### config.mk
export PLATFORM = asap7
export DESIGN_NAME = bus_src_fifo
export DESIGN_NICKNAME = d
export VERILOG_FILES = /design/src/rtl/bus_src_fifo.sv
export SDC_FILE = /design/constraint.sdc
export NUM_CORES = 1
export LEC_CHECK = 0
export BUFFER_PORTS_ARGS = -buffer_cell BUFx2_ASAP7_75t_R
export CORE_MARGIN = 1.5
export CORE_UTILIZATION = 50
export CORNER = BC
export CTS_CLUSTER_DIAMETER = 25
export DETAILED_ROUTE_END_ITERATION = 6
export HOLD_SLACK_MARGIN = 3.0
export MAX_ROUTING_LAYER = M5
export PLACE_DENSITY = 0.66
export SYNTH_ARGS = -nofsm -noshare
export SYNTH_HDL_FRONTEND = slang
export SYNTH_SLANG_ARGS = --single-unit
### constraint.sdc
# times in ps, capacitances in fF
create_clock -name clk -period 261 [get_ports clk]
set_input_delay 26.1 -clock clk [delete_from_list [all_inputs] [get_ports clk]]
set_output_delay 26.1 -clock clk [all_outputs]
set_load 3 [all_outputs]
### src/rtl/bus_src_fifo.sv
// First-word-fall-through packet FIFO feeding a bus arbiter. It has a circular buffer of any
// depth >= 2 and saturating overflow and underflow counters.
module bus_src_fifo #(
  parameter int pckg_sz   = 16,
  parameter int fifo_size = 8,
  parameter int cnt_w     = 8
) (
  input  logic                           clk,
  input  logic                           reset,
  input  logic                           wr_en,
  input  logic [pckg_sz-1:0]             wr_data,
  input  logic                           pop,
  output logic [pckg_sz-1:0]             D_pop,
  output logic                           pndng,
  output logic                           full,
  output logic [$clog2(fifo_size+1)-1:0] count,
  output logic [cnt_w-1:0]               ovf_cnt,
  output logic [cnt_w-1:0]               unf_cnt
);

  // Handshake: the bus takes D_pop on any edge with pop=1 and pndng=1. pop with pndng=0
  // is an underflow and is counted. wr_en needs no ready signal. A write is accepted unless
  // the FIFO is full with no pop on the same edge; in that case the write is dropped and counted.

  localparam int ptr_w = $clog2(fifo_size);
  localparam int cw    = $clog2(fifo_size + 1);
  localparam logic [ptr_w-1:0] last_idx = ptr_w'(fifo_size - 1);
  localparam logic [cw-1:0]    depth    = cw'(fifo_size);

  logic [pckg_sz-1:0] mem [fifo_size];
  logic [ptr_w-1:0]   rd_ptr, wr_ptr;
  logic               do_wr, do_pop, ovf_hit, unf_hit;

  function automatic logic [ptr_w-1:0] next_ptr(input logic [ptr_w-1:0] p);
    return (p == last_idx) ? '0 : p + ptr_w'(1);
  endfunction

  assign pndng = (count != '0);
  assign full  = (count == depth);
  assign D_pop = pndng ? mem[rd_ptr] : '0;

  always_comb begin
    do_pop  = pop & pndng;
    // A full FIFO can take a write only when a pop frees the slot on the same edge.
    do_wr   = wr_en & (~full | pop);
    ovf_hit = wr_en & full & ~pop;
    unf_hit = pop & ~pndng;
  end

  always_ff @(posedge clk) begin
    if (reset) begin
      rd_ptr  <= '0;
      wr_ptr  <= '0;
      count   <= '0;
      ovf_cnt <= '0;
      unf_cnt <= '0;
    end else begin
      if (do_wr)  wr_ptr <= next_ptr(wr_ptr);
      if (do_pop) rd_ptr <= next_ptr(rd_ptr);
      case ({do_wr, do_pop})
        2'b10:   count <= count + cw'(1);
        2'b01:   count <= count - cw'(1);
        default: count <= count;
      endcase
      if (ovf_hit && ovf_cnt != '1) ovf_cnt <= ovf_cnt + cnt_w'(1);
      if (unf_hit && unf_cnt != '1) unf_cnt <= unf_cnt + cnt_w'(1);
    end
  end

  // Storage has no reset; unread slots are hidden because D_pop is gated by pndng.
  always_ff @(posedge clk) begin
    if (!reset && do_wr) mem[wr_ptr] <= wr_data;
  end

endmodule

# [Word level (Yosys, flattened, before mapping)]
# Memories as Yosys holds them, arrays and structs flattened. A register that Yosys moved wholly into a read port is not among the register bits.
# Cells that the tools add are included.
[classes] n_reduce_logical=6 mux=8 n_addsub=6 n_eq_ne=7 bitwise_logic=9
[ops] cell="adder 8 x 1 -> 8 bit (second input constant)" n=2
[ops] cell="2-to-1 mux 16 bit" n=1
[ops] cell="!= test 8 bit (second input constant)" n=2
[ops] cell="2-to-1 mux 3 bit" n=4
[ops] cell="one-hot mux 4 bit (2 select lines)" n=1
[ops] cell="adder 3 x 1 -> 3 bit (second input constant)" n=2
[ops] cell="equality test 3 bit (second input constant)" n=2
[ops] cell="bitwise AND 1 bit" n=5
[ops] cell="adder 4 x 1 -> 4 bit (second input constant)" n=1
[ops] cell="equality test 4 bit (second input constant)" n=1
[ops] cell="nonzero test 4 bit" n=1
[ops] cell="subtractor 4 x 1 -> 4 bit (second input constant)" n=1
[ops] cell="logical AND 1 bit" n=3
[ops] cell="NOT 1 bit" n=3
[ops] cell="equality test 2 x 1 -> 1 bit (second input constant)" n=1
[ops] cell="equality test 2 bit (second input constant)" n=1
[ops] cell="2-to-1 mux 1 bit" n=2
[ops] cell="nonzero test 2 bit" n=1
[ops] cell="logical NOT 1 bit" n=1
[ops] cell="bitwise OR 1 bit" n=1
[totals] memories=1 word_cells=42 input_bits=20 output_inout_bits=38 register_bits=26 ramBits=128
[mem_list] memory="mem" depth=8 word_bits=16 read_ports=1 rd_ports_with_merged_regs=1 write_ports=1 line_no="30" source="logic [pckg_sz-1:0] mem [fifo_size];"

# [Depth between registers and ports, before layout]
# Gate-level depths: netlist of run 1.
[depth] depth_word=7 ltp_mapped=10

# [Least setup slack after synthesis of run 1]
# No wires, ideal clock.
[synth_timing] path_kind="register -> register" from="register count[2]" to="register count[2]" period_less_slack_ps=218.6 slack_ps=42.4 required_ps=246.6 stages_incl_launch_ff=11 setup_time_ps=14.4 arrival_time_ps=204.1 n_path_buf=2 cell_sequence="DFFHQNx1 > BUFx6f > AND4x1 > BUFx2 > NOR2x1 > FAx1 > INVx1 > OR4x1 > OA21x2 > AND3x1 > NOR3x1"
[synth_between] elab_chain_len=6 elab_cells_between_ends=12 cone_classes="add/sub: 2; eq/ne: 3; mux: 1; bitwise: 4; reduce/logical: 2"
[synth_rtl] item="from (decl)" line_no="16" source="output logic [$clog2(fifo_size+1)-1:0] count,"
[synth_rtl] item="from (signal assigned)" line_no="61" source="2'b10: count <= count + cw'(1);"
[synth_rtl] item="from (signal assigned)" line_no="62" source="2'b01: count <= count - cw'(1);"
[synth_rtl] item="from (signal assigned)" line_no="63" source="default: count <= count;"
[synth_rtl] item="equality test 4 bit" line_no="39" source="assign full = (count == depth);"
[synth_rtl] item="NOT 1 bit" line_no="45" source="do_wr = wr_en & (~full | pop);"
[synth_rtl] item="bitwise OR 1 bit" line_no="45"
[synth_rtl] item="bitwise AND 1 bit" line_no="45"
[synth_rtl] item="equality test 2 x 1 -> 1 bit / equality test 2 bit (equally long branches)" line_no="60" source="case ({do_wr, do_pop})"
[synth_rtl] item="one-hot mux 4 bit (2 select lines) / nonzero test 2 bit (equally long branches)"
# Parallel ways exist; a longest one is shown, timed or not.
# A chain may end at the register's enable or synchronous reset.

==> results by group, run 1 <==
Clocking
  – Root Driver: BUFx4
  – Worst-path clk slew: 15 ps
  – Clk Latency, worst-skew pair: 64 ps
  – Worst-case clock buffer depth: 2
  – Htree depth: 4
  – Clk sink count: 157
  – CTS buffer count: 17
  – CTS tree: built

Placed design
  – Detailed placement HPWL: 1.36 mm
  – Gpl congestion: 0.613
  – IO buf count: 57
  – DP Worst Slack: 35.6 ps
  – Area after DPL: 112 um2

Global route
  – Overall routing resource usage: 0.113
  – First-pass GRT wire length: 3.60 mm
  – Vias in the first global route: 7248
  – M3 Use GR: 0.177
  – Busiest grt layer: M2
  – GR Util M2: 0.203
  – Grt ovf: 0
  – GRT M4 Usage: 0.0251
  – Pin count of the biggest net entering global routing: 33

Layout
  – Share of cells above drive strength 1: 0.307
  – Final Net Count: 976
  – Area grow syn2layout: 15.7%
  – Final Cell Area: 126 um2
  – FILL cells: 1079
  – Antenna diodes: 0

Synth
  – Synth Net Count: 893
  – Seq/Total Area, Yosys: 0.422
  – Distinct cells, synth: 33
  – Top_reg_cell synth: DFFHQNx1
  – #FFs+latches synth: 157
  – Share of synthesized registers carrying an async set or reset: 0
  – Cells after Synth: 872
  – Synthesis warning total: 1
  – Most frequent cells after synthesis: 157 x DFFHQNx1, 118 x NAND2x1, 97 x INVx1
  – Top-count cell post-synth: DFFHQNx1
  – Yosys top cell by area: DFFHQNx1
  – Synth area leaders: DFFHQNx1 42%, NAND2x1 9.5%, OA211x2 7.0%
  – Top-area cell type share of the netlist area: 0.422
  – Syn Area/Cell: 0.125 um2
  – Mapped Area: 109 um2

Worst hold path
  – Worst hold path cell count: 5
  – Worst min-delay path class: in2reg
  – Hold EP: unf_cnt[6]
  – Worst hold path startpoint: reset

Detailed routing
  – Antenna viol nets, final: 0
  – DRT iter0 DRCs: 224
  – First-pass iteration count of the detailed router: 4
  – Vias/cell: 7.01
  – Routed WL: 2.25 mm
  – Vias: 7544
  – Drt drc: 0
  – Routed wire per std cell: 2.09 um

Timing
  – RSZ-0062 raised after global routing: true
  – Post-layout min period: 270 ps
  – Fin Setup TNS: -89.6 ps
  – Max-Slew Margin vs Limit: 0.659
  – PnR worst setup slack: -9.50 ps
  – Final setup fails: 16
  – Slew Limit Fails: 0
  – Skew final: 5.10 ps
  – Fmax: 3700 MHz
  – Least-Margin Pin Slew: 109 ps
  – Period utilization: 1.04
  – Hold Vio Cnt, Final: 0

Die
  – Die X: 17.7 um
  – Cell Rows: 54
  – Number of I/O pins: 58
  – Die Ht: 17.7 um
  – Initial Utilization: 0.507
  – Core ar.: 214 um2
  – Die area: 315 um2

Worst setup path
  – Critical Path Source Type: register
  – Max FO, Critical Path: 25
  – Worst Path Arrival: 244 ps
  – Reg2Reg Setup Slack: 44 ps
  – Critical path class: reg2out
  – Worst R2R Path Depth: 6
  – Worst endpoint required time: 235 ps
  – Worst r2r dst: ovf_cnt[7]
  – R2R Path Start: count[2]
  – Setup crit end kind: output pin

Power and ir drop
  – Power Density: 28000 mW/mm2
  – P_leak: 85.3 nW
  – Final Total Pwr: 0.00352 W
  – Max VDD drop: 7.93 mV

Status
  – Failing checks: negative setup slack
  – Status: finished, violations left

Run
  – Number of max-cap violations: 0
[worst max path at each step]
stage | from | endpoint | cells after the start
floorplan | count[2] | count[2] | 10
global placement | wr_en | ovf_cnt[5] | 6
detailed placement | wr_en | ovf_cnt[5] | 6
CTS | register | D_pop[3] | 8
global route | register | D_pop[3] | 8
finish | register | D_pop[14] | 7
[area by class of cell]
class                      instances  area (um2)  area share
sequential                       157        45.8       0.365
clock buffer                      24        5.66      0.0450
inverter                          99        4.36      0.0347
multi-input combinational        540        52.7       0.420
tap                              108        3.15      0.0251
clock inverter                     8        1.31      0.0104
timing repair buffer             140        12.6       0.100
[flip-flops by register name, indices dropped and copies added, names as in the netlist, named ones only]
name and count:
mem 128, ovf_cnt 8, unf_cnt 8, count 4, rd_ptr 3, wr_ptr 3
[power breakdown]
part	switching (W)	internal, W
Combinational	0.000506	0.000598
Clock	0.000402	0.000648
Sequential	0.000148	0.00122
Total	0.00106	0.00246
[through the flow]
stage / util / hold slack (ps) / instances
2_1_floorplan: - / 35.3 / 872
3_3_place_gp: 0.525 / 36.0 / 981
3_5_place_dp: 0.525 / 36.3 / 981
4_1_cts: 0.585 / 4.93 / 1075
5_1_grt: 0.587 / 5.83 / 1076
6_report: 0.587 / 6.64 / 1076
[logic make-up after synthesis]
kind of cell               Yosys count  synth area share
and+or+nand+nor                    318             0.265
AOI/OAI and AO/OA                  210             0.201
buffers and inverters              175            0.0940
DFF                                157             0.422
xor gates and xnor gates            11            0.0162
adders and majority gates            1           0.00188
[per-layer routing]
metal  wire length, um  part of all wire
M7                   0                 0
M6                   0                 0
M5                  31             0.014
M4                 196             0.087
M3                1110              0.49
M2                 911              0.41
[layout by cell type, fill, tap and decap left out, types with 5 or more instances in the layout]
| cell | count |
|---|---|
| DFFHQNx1 | 154 |
| NAND2x1 | 116 |
| INVx1 | 97 |
| BUFx2 | 96 |
| AO21x1 | 81 |
| NOR2x1 | 68 |
| OA211x2 | 65 |
| AND3x1 | 46 |
| OR3x1 | 41 |
| OAI21x1 | 35 |
| BUFx3 | 26 |
| OA21x2 | 22 |
| BUFx10 | 16 |
| AND2x2 | 11 |
| BUFx6f | 11 |
| XNOR2x2 | 10 |
| OR4x1 | 9 |
| AND4x1 | 6 |
| BUFx12f | 6 |
| OR5x1 | 5 |
| AOI21x1 | 5 |
[critical path, stage by stage, from the launching register on]
cell	delay, ps
DFFHQNx3	50
BUFx6f	18
BUFx12f	18
NAND2x1	7
OA211x2	27
OR3x1	21
AND3x1	16
BUFx3	17
[timing repair]
action	4_1_cts	5_1_grt
setup buffers	8	0
cloned	3	1
endpoints found under the hold margin	134	0
resized for setup	35	4
setup endpoints to repair	17	16
hold buffers	51	0
pin swaps	11	6
(Power assumes the default switching activity.)
==> run 2: changes to the inputs <==
Settings changed: CELL_PAD_IN_SITES_DETAIL_PLACEMENT from default to 0, CELL_PAD_IN_SITES_GLOBAL_PLACEMENT from default to 1, CORE_UTILIZATION 50 to 48, PLACE_DENSITY 0.66 to default, PLACE_DENSITY_LB_ADDON from default to 0.1.
==> results by group, run 2 (synthesis results as in run 1) <==
Timing
  – WHS: 6.72 ps
  – Slew Limit Fails: 0
  – Skew final: 4.72 ps
  – PnR worst setup slack: -12.0 ps
  – Post-layout min period: 273 ps
  – Fmax: 3660 MHz
  – Fin Setup TNS: -141 ps
  – Least-Margin Pin Slew: 112 ps
  – Hold Vio Cnt, Final: 0
  – Final setup fails: 16
  – Period utilization: 1.05
  – Max-Slew Margin vs Limit: 0.651
  – RSZ-0062 raised after global routing: true

Placed design
  – Gpl congestion: 0.579
  – IO buf count: 57
  – Placed insts: 985
  – DP Worst Slack: 26.0 ps
  – Detailed placement HPWL: 1.42 mm

Worst setup path
  – Critical path class: reg2out
  – Worst r2r dst: count[2]
  – Worst Setup EP: D_pop[15]
  – Crit path largest cell delay: 52 ps
  – Critical path's slowest cell: DFFHQNx3
  – Worst R2R Path Depth: 8
  – R2R Path Start: count[2]
  – CP cell instances: BUFx6f, BUFx12f, NAND2x1, OA211x2, OR3x1, AND3x1, BUFx3
  – Setup crit end kind: output pin
  – Critical Path Source Type: register
  – Worst endpoint required time: 235 ps
  – Worst Path Arrival: 247 ps
  – Reg2Reg Setup Slack: 37 ps
  – Max FO, Critical Path: 17

Layout
  – Max reg flops: 128
  – Area grow syn2layout: 14.1%
  – FILL cells: 1209
  – Final Util: 0.556
  – Storage cell area: 45.8 um2
  – Leading registers by flop count: mem: 128 flops, ovf_cnt: 8 flops, unf_cnt: 8 flops
  – Final Net Count: 976
  – Layout Cells excl Fill: 1078
  – Leading cell type in the layout, fill and taps excluded: DFFHQNx1
  – Register with the most flip-flops: mem
  – Multi-input logic area: 52.6 um2
  – Most frequent cells in the layout: 155 x DFFHQNx1, 118 x NAND2x1, 104 x BUFx2, 96 x INVx1, 81 x AO21x1
  – Antenna diodes: 0
  – Share of cells above drive strength 1: 0.306

Die
  – Number of I/O pins: 58
  – Die Ht: 18.0 um
  – Die X: 18.0 um
  – Die area: 325 um2
  – Initial Utilization: 0.487
  – Core ar.: 223 um2
  – Cell Rows: 55

Power and ir drop
  – P_leak: 83.4 nW
  – Psw: 0.00102 W
  – Flop pwr share: 0.409
  – Net Sw Frac: 0.306
  – Cell Int Power: 0.00231 W
  – Max VDD drop: 7.49 mV
  – Clock Power Share: 0.270
  – Power Density: 26900 mW/mm2
  – Combinational power share: 0.321

Clocking
  – CTS buffer count: 17
  – Worst-path clk slew: 14 ps
  – Clk sink count: 157
  – Worst-case clock buffer depth: 2
  – CTS tree: built
  – Clk Latency, worst-skew pair: 63 ps
  – Htree depth: 4
  – Root Driver: BUFx4

Global route
  – Overall routing resource usage: 0.112
  – Vias in the first global route: 7240
  – Pin count of the biggest net entering global routing: 33
  – First-pass GRT wire length: 3.59 mm
  – Grt ovf: 0

Worst hold path
  – Worst min-delay path class: in2reg

Detailed routing
  – Vias: 7557
  – Antenna viol nets, final: 0
  – First-pass iteration count of the detailed router: 4
  – DRT iter0 DRCs: 137
  – Drt drc: 0
  – Vias/cell: 7.01
  – Routed WL: 2.28 mm
  – Routed wire per std cell: 2.12 um

Run
  – Number of max-cap violations: 0

Status
  – Status: finished, violations left
  – Failing checks: negative setup slack
-- run 2: changes by cell type in the layout (fill, tap and decap cells not counted), sizes merged --
cell | before | now
INV | 105 | 108
BUF | 164 | 163
CKINVDC | 2 | 0
-- run 2: layer usage --
metal	global-route usage	wire length, um
M3	0.173	1100
M5	0.0146	24
M7	-	0
M6	-	0
M4	0.0220	151
M2	0.208	1010
-- run 2: area by class of cell --
type,instances,area share
well taps,110,0.0259
inverters,99,0.0353
flip-flops and latches,157,0.370
multi-input cells,540,0.425
repair buffers,140,0.0997
clock buffers,23,0.0377
clock inverters,9,0.00694
-- run 2: critical path: cells and delay by family (launching register included) --
| kind | cells | cell delay, ps |
|---|---|---|
| buffers and inverters | 3 | 55 |
| AOI/OAI and AO/OA | 1 | 27 |
| and+or+nand+nor | 3 | 44 |
| DFF | 1 | 52 |
-- run 2: timing repair --
item / in CTS / in global routing
endpoints found under the hold margin: 134 / 0
resized for setup: 25 / 2
pin swaps: 4 / 0
gates cloned: 3 / 0
setup buffers: 7 / 0
setup endpoints to repair: 17 / 16
hold buffers: 51 / 0
-- run 2: how the worst min path moves through the flow --
stage,endpoint,cells past startpoint,start,slack [ps]
after CTS,count[1],3,pop,5
after global routing,count[1],3,pop,6
final,count[1],3,pop,7
after global placement,mem[4][11],1,mem[4][11],36
after floorplan,mem[0][0],1,mem[0][0],35
after detailed placement,mem[0][14],1,mem[0][14],36
-- run 2: power by group through the flow --
stage	Clock [W]	Combinational [W]	Sequential, W
2_1_floorplan	0	0.000840	0.00137
4_1_cts	0.000910	0.00107	0.00136
3_5_place_dp	0	0.000968	0.00140
5_1_grt	0.000936	0.00112	0.00137
6_report	0.000901	0.00107	0.00136
3_3_place_gp	0	0.000960	0.00140
-- run 2: metrics by stage --
step	total power, W	cell area, um2
2_1_floorplan	0.00222	109
3_3_place_gp	0.00236	113
3_5_place_dp	0.00237	113
4_1_cts	0.00334	124
5_1_grt	0.00343	124
6_report	0.00333	124
==> run 3: changes to the inputs <==
Settings changed: ABC_AREA from default to 1, CELL_PAD_IN_SITES_DETAIL_PLACEMENT 0 to default, CELL_PAD_IN_SITES_GLOBAL_PLACEMENT 1 to default, CORE_UTILIZATION 48 to 50, CTS_BUF_LIST from default to BUFx8_ASAP7_75t_R, PLACE_DENSITY from default to 0.7, PLACE_DENSITY_LB_ADDON 0.1 to default.
==> results by group, run 3 <==
Layout
  – Final Cell Area: 129 um2
  – Max reg flops: 128
  – Multi-input logic area: 65.0 um2
  – Layout Cells excl Fill: 1069
  – Storage cell area: 45.8 um2
  – Leading cell type in the layout, fill and taps excluded: AO21x1
  – Most frequent cells in the layout: 166 x AO21x1, 157 x DFFHQNx1, 120 x NOR2x1, 99 x OA21x2
  – FILL cells: 1216
  – Register with the most flip-flops: mem
  – Area grow syn2layout: 8.40%
  – Share of cells above drive strength 1: 0.278
  – Final Net Count: 965
  – Antenna diodes: 0
  – Leading registers by flop count: mem: 128 flops, ovf_cnt: 8 flops, unf_cnt: 8 flops

Detailed routing
  – Drt drc: 0
  – Vias/cell: 7.18
  – DRT iter0 DRCs: 108
  – Vias: 7674
  – Antenna viol nets, final: 0
  – First-pass iteration count of the detailed router: 4
  – Routed WL: 2.19 mm
  – Routed wire per std cell: 2.05 um

Global route
  – Grt ovf: 0
  – Busiest grt layer: M2
  – GR Util M2: 0.188
  – Pin count of the biggest net entering global routing: 65
  – Overall routing resource usage: 0.104
  – M3 Use GR: 0.162
  – Vias in the first global route: 7214
  – First-pass GRT wire length: 3.56 mm
  – GRT M4 Usage: 0.0244

Synth
  – Area fraction in compound gates after synthesis: 0.286
  – Mapped Area: 119 um2
  – Post-synthesis adder-cell area fraction: 0.00171
  – Synth area leaders: DFFHQNx1 38%, AO21x1 12%, NOR2x1 8.8%
  – Top_reg_cell synth: DFFHQNx1
  – Synthesis warning total: 1
  – Yosys top cell by area: DFFHQNx1
  – Share of synthesized registers carrying an async set or reset: 0
  – Largest family of logic cells by synthesized area: compound AO/OA/AOI/OAI gates
  – Cells after Synth: 902
  – Most frequent cells after synthesis: 166 x AO21x1, 157 x DFFHQNx1, 120 x NOR2x1
  – Distinct cells, synth: 28
  – Simple-gate portion of the synthesized area: 0.247
  – Synth Net Count: 923
  – Syn Area/Cell: 0.132 um2
  – Top-count cell post-synth: AO21x1
  – Seq/Total Area, Yosys: 0.384
  – #FFs+latches synth: 157
  – XOR/XNOR share of the synthesized area: 0.0108
  – Top-area cell type share of the netlist area: 0.384

Worst setup path
  – Worst R2R Path Depth: 7
  – Reg2Reg Setup Slack: 17 ps
  – Setup crit end kind: output pin
  – Critical path class: reg2out
  – CP dominant cell by count: AO21x1
  – CP top delay family: compound AO/OA/AOI/OAI gates
  – Cell depth of the worst setup path: 6
  – Worst Path Arrival: 231 ps
  – Crit path largest cell delay: 44 ps
  – Max FO, Critical Path: 64
  – R2R Path Start: count[0]
  – Worst r2r dst: mem[5][1]
  – CP cell instances: BUFx10, AO21x1, AO21x1, AO21x1, AOI21x1, BUFx2
  – Critical path's slowest cell: DFFHQNx1
  – Critical Path Source Type: register
  – Critical path buffer and inverter count: 2
  – Worst endpoint required time: 235 ps

Timing
  – Period utilization: 0.986
  – Hold Vio Cnt, Final: 0
  – Fin Setup TNS: 0 ps
  – WHS: 4.07 ps
  – Post-layout min period: 257 ps
  – Skew final: 3.97 ps
  – Max-Slew Margin vs Limit: 0.668
  – Fmax: 3890 MHz
  – RSZ-0062 raised after global routing: false
  – Least-Margin Pin Slew: 106 ps
  – Slew Limit Fails: 0
  – Final setup fails: 0

Clocking
  – Clk Latency, worst-skew pair: 49 ps
  – Clk sink count: 157
  – CTS tree: built
  – Worst-case clock buffer depth: 2
  – Htree depth: 4
  – Worst-path clk slew: 15 ps
  – Root Driver: BUFx8
  – CTS buffer count: 17

Power and ir drop
  – Power Density: 25600 mW/mm2
  – Final Total Pwr: 0.00331 W
  – P_leak: 78.9 nW
  – Max VDD drop: 9.82 mV

Placed design
  – Placed insts: 1024
  – Gpl congestion: 0.582
  – Detailed placement HPWL: 1.51 mm
  – IO buf count: 57
  – Area after DPL: 124 um2

Worst hold path
  – Worst hold path cell count: 3
  – Worst hold path startpoint: wr_data[0]
  – Hold EP: mem[7][0]
  – Worst min-delay path class: in2reg

Die
  – Initial Utilization: 0.512
  – Die Ht: 18.4 um
  – Die X: 18.4 um
  – Core ar.: 233 um2
  – Cell Rows: 56
  – Die area: 340 um2
  – Number of I/O pins: 58

Status
  – Status: finished, final reports clean

Run
  – Number of max-cap violations: 0
## run 3: repair_timing
action / CTS / global route
hold endpoints to repair: 13 / 5
setup buffers: 0 / 1
pin swaps: 0 / 0
hold buffers: 8 / 4
gates resized for setup: 1 / 3
setup endpoints to repair: 13 / 8
## run 3: per-layer routing
| layer | wire, um | share of wire |
|---|---|---|
| M4 | 154 | 0.070 |
| M3 | 1070 | 0.49 |
| M5 | 28 | 0.013 |
| M2 | 939 | 0.43 |
| M6 | 0 | 0 |
| M7 | 0 | 0 |
## run 3: cells by family after synthesis
family	after synthesis
and+or+nand+nor	271
adders and majority gates	1
DFF	157
AOI/OAI and AO/OA	346
xor gates and xnor gates	8
buffers and inverters	119
## run 3: stage by stage
stage                     setup slack [ps]   util
final                                 3.61  0.555
after detailed placement              14.4  0.531
after global routing                  2.24  0.555
after floorplan                       58.7      -
after CTS                             4.52  0.553
after global placement                18.6  0.531
## run 3: area by class of cell
cell class / count / share of cell area
Sequential cell: 157 / 0.354
Timing Repair Buffer: 104 / 0.0694
Tap cell: 112 / 0.0253
Inverter: 38 / 0.0134
Clock buffer: 18 / 0.0244
Clock inverter: 14 / 0.0104
Multi-Input combinational cell: 626 / 0.503
## run 3: power by group
group          switching [W]  internal [W]  leakage [nW]
logic               0.000723      0.000584          53.6
clock network       0.000367      0.000340          3.55
registers           0.000109       0.00118          21.7
## run 3: worst min-delay path, cell delays in order
cell     delay (ps)
BUFx2            21
NOR2x1           11
AOI21x1           6
## run 3: how the worst max path moves through the flow
stage                             to
after CTS                   D_pop[3]
after floorplan           mem[0][10]
after global routing        D_pop[7]
after global placement     mem[5][1]
final                       D_pop[7]
after detailed placement   mem[5][1]
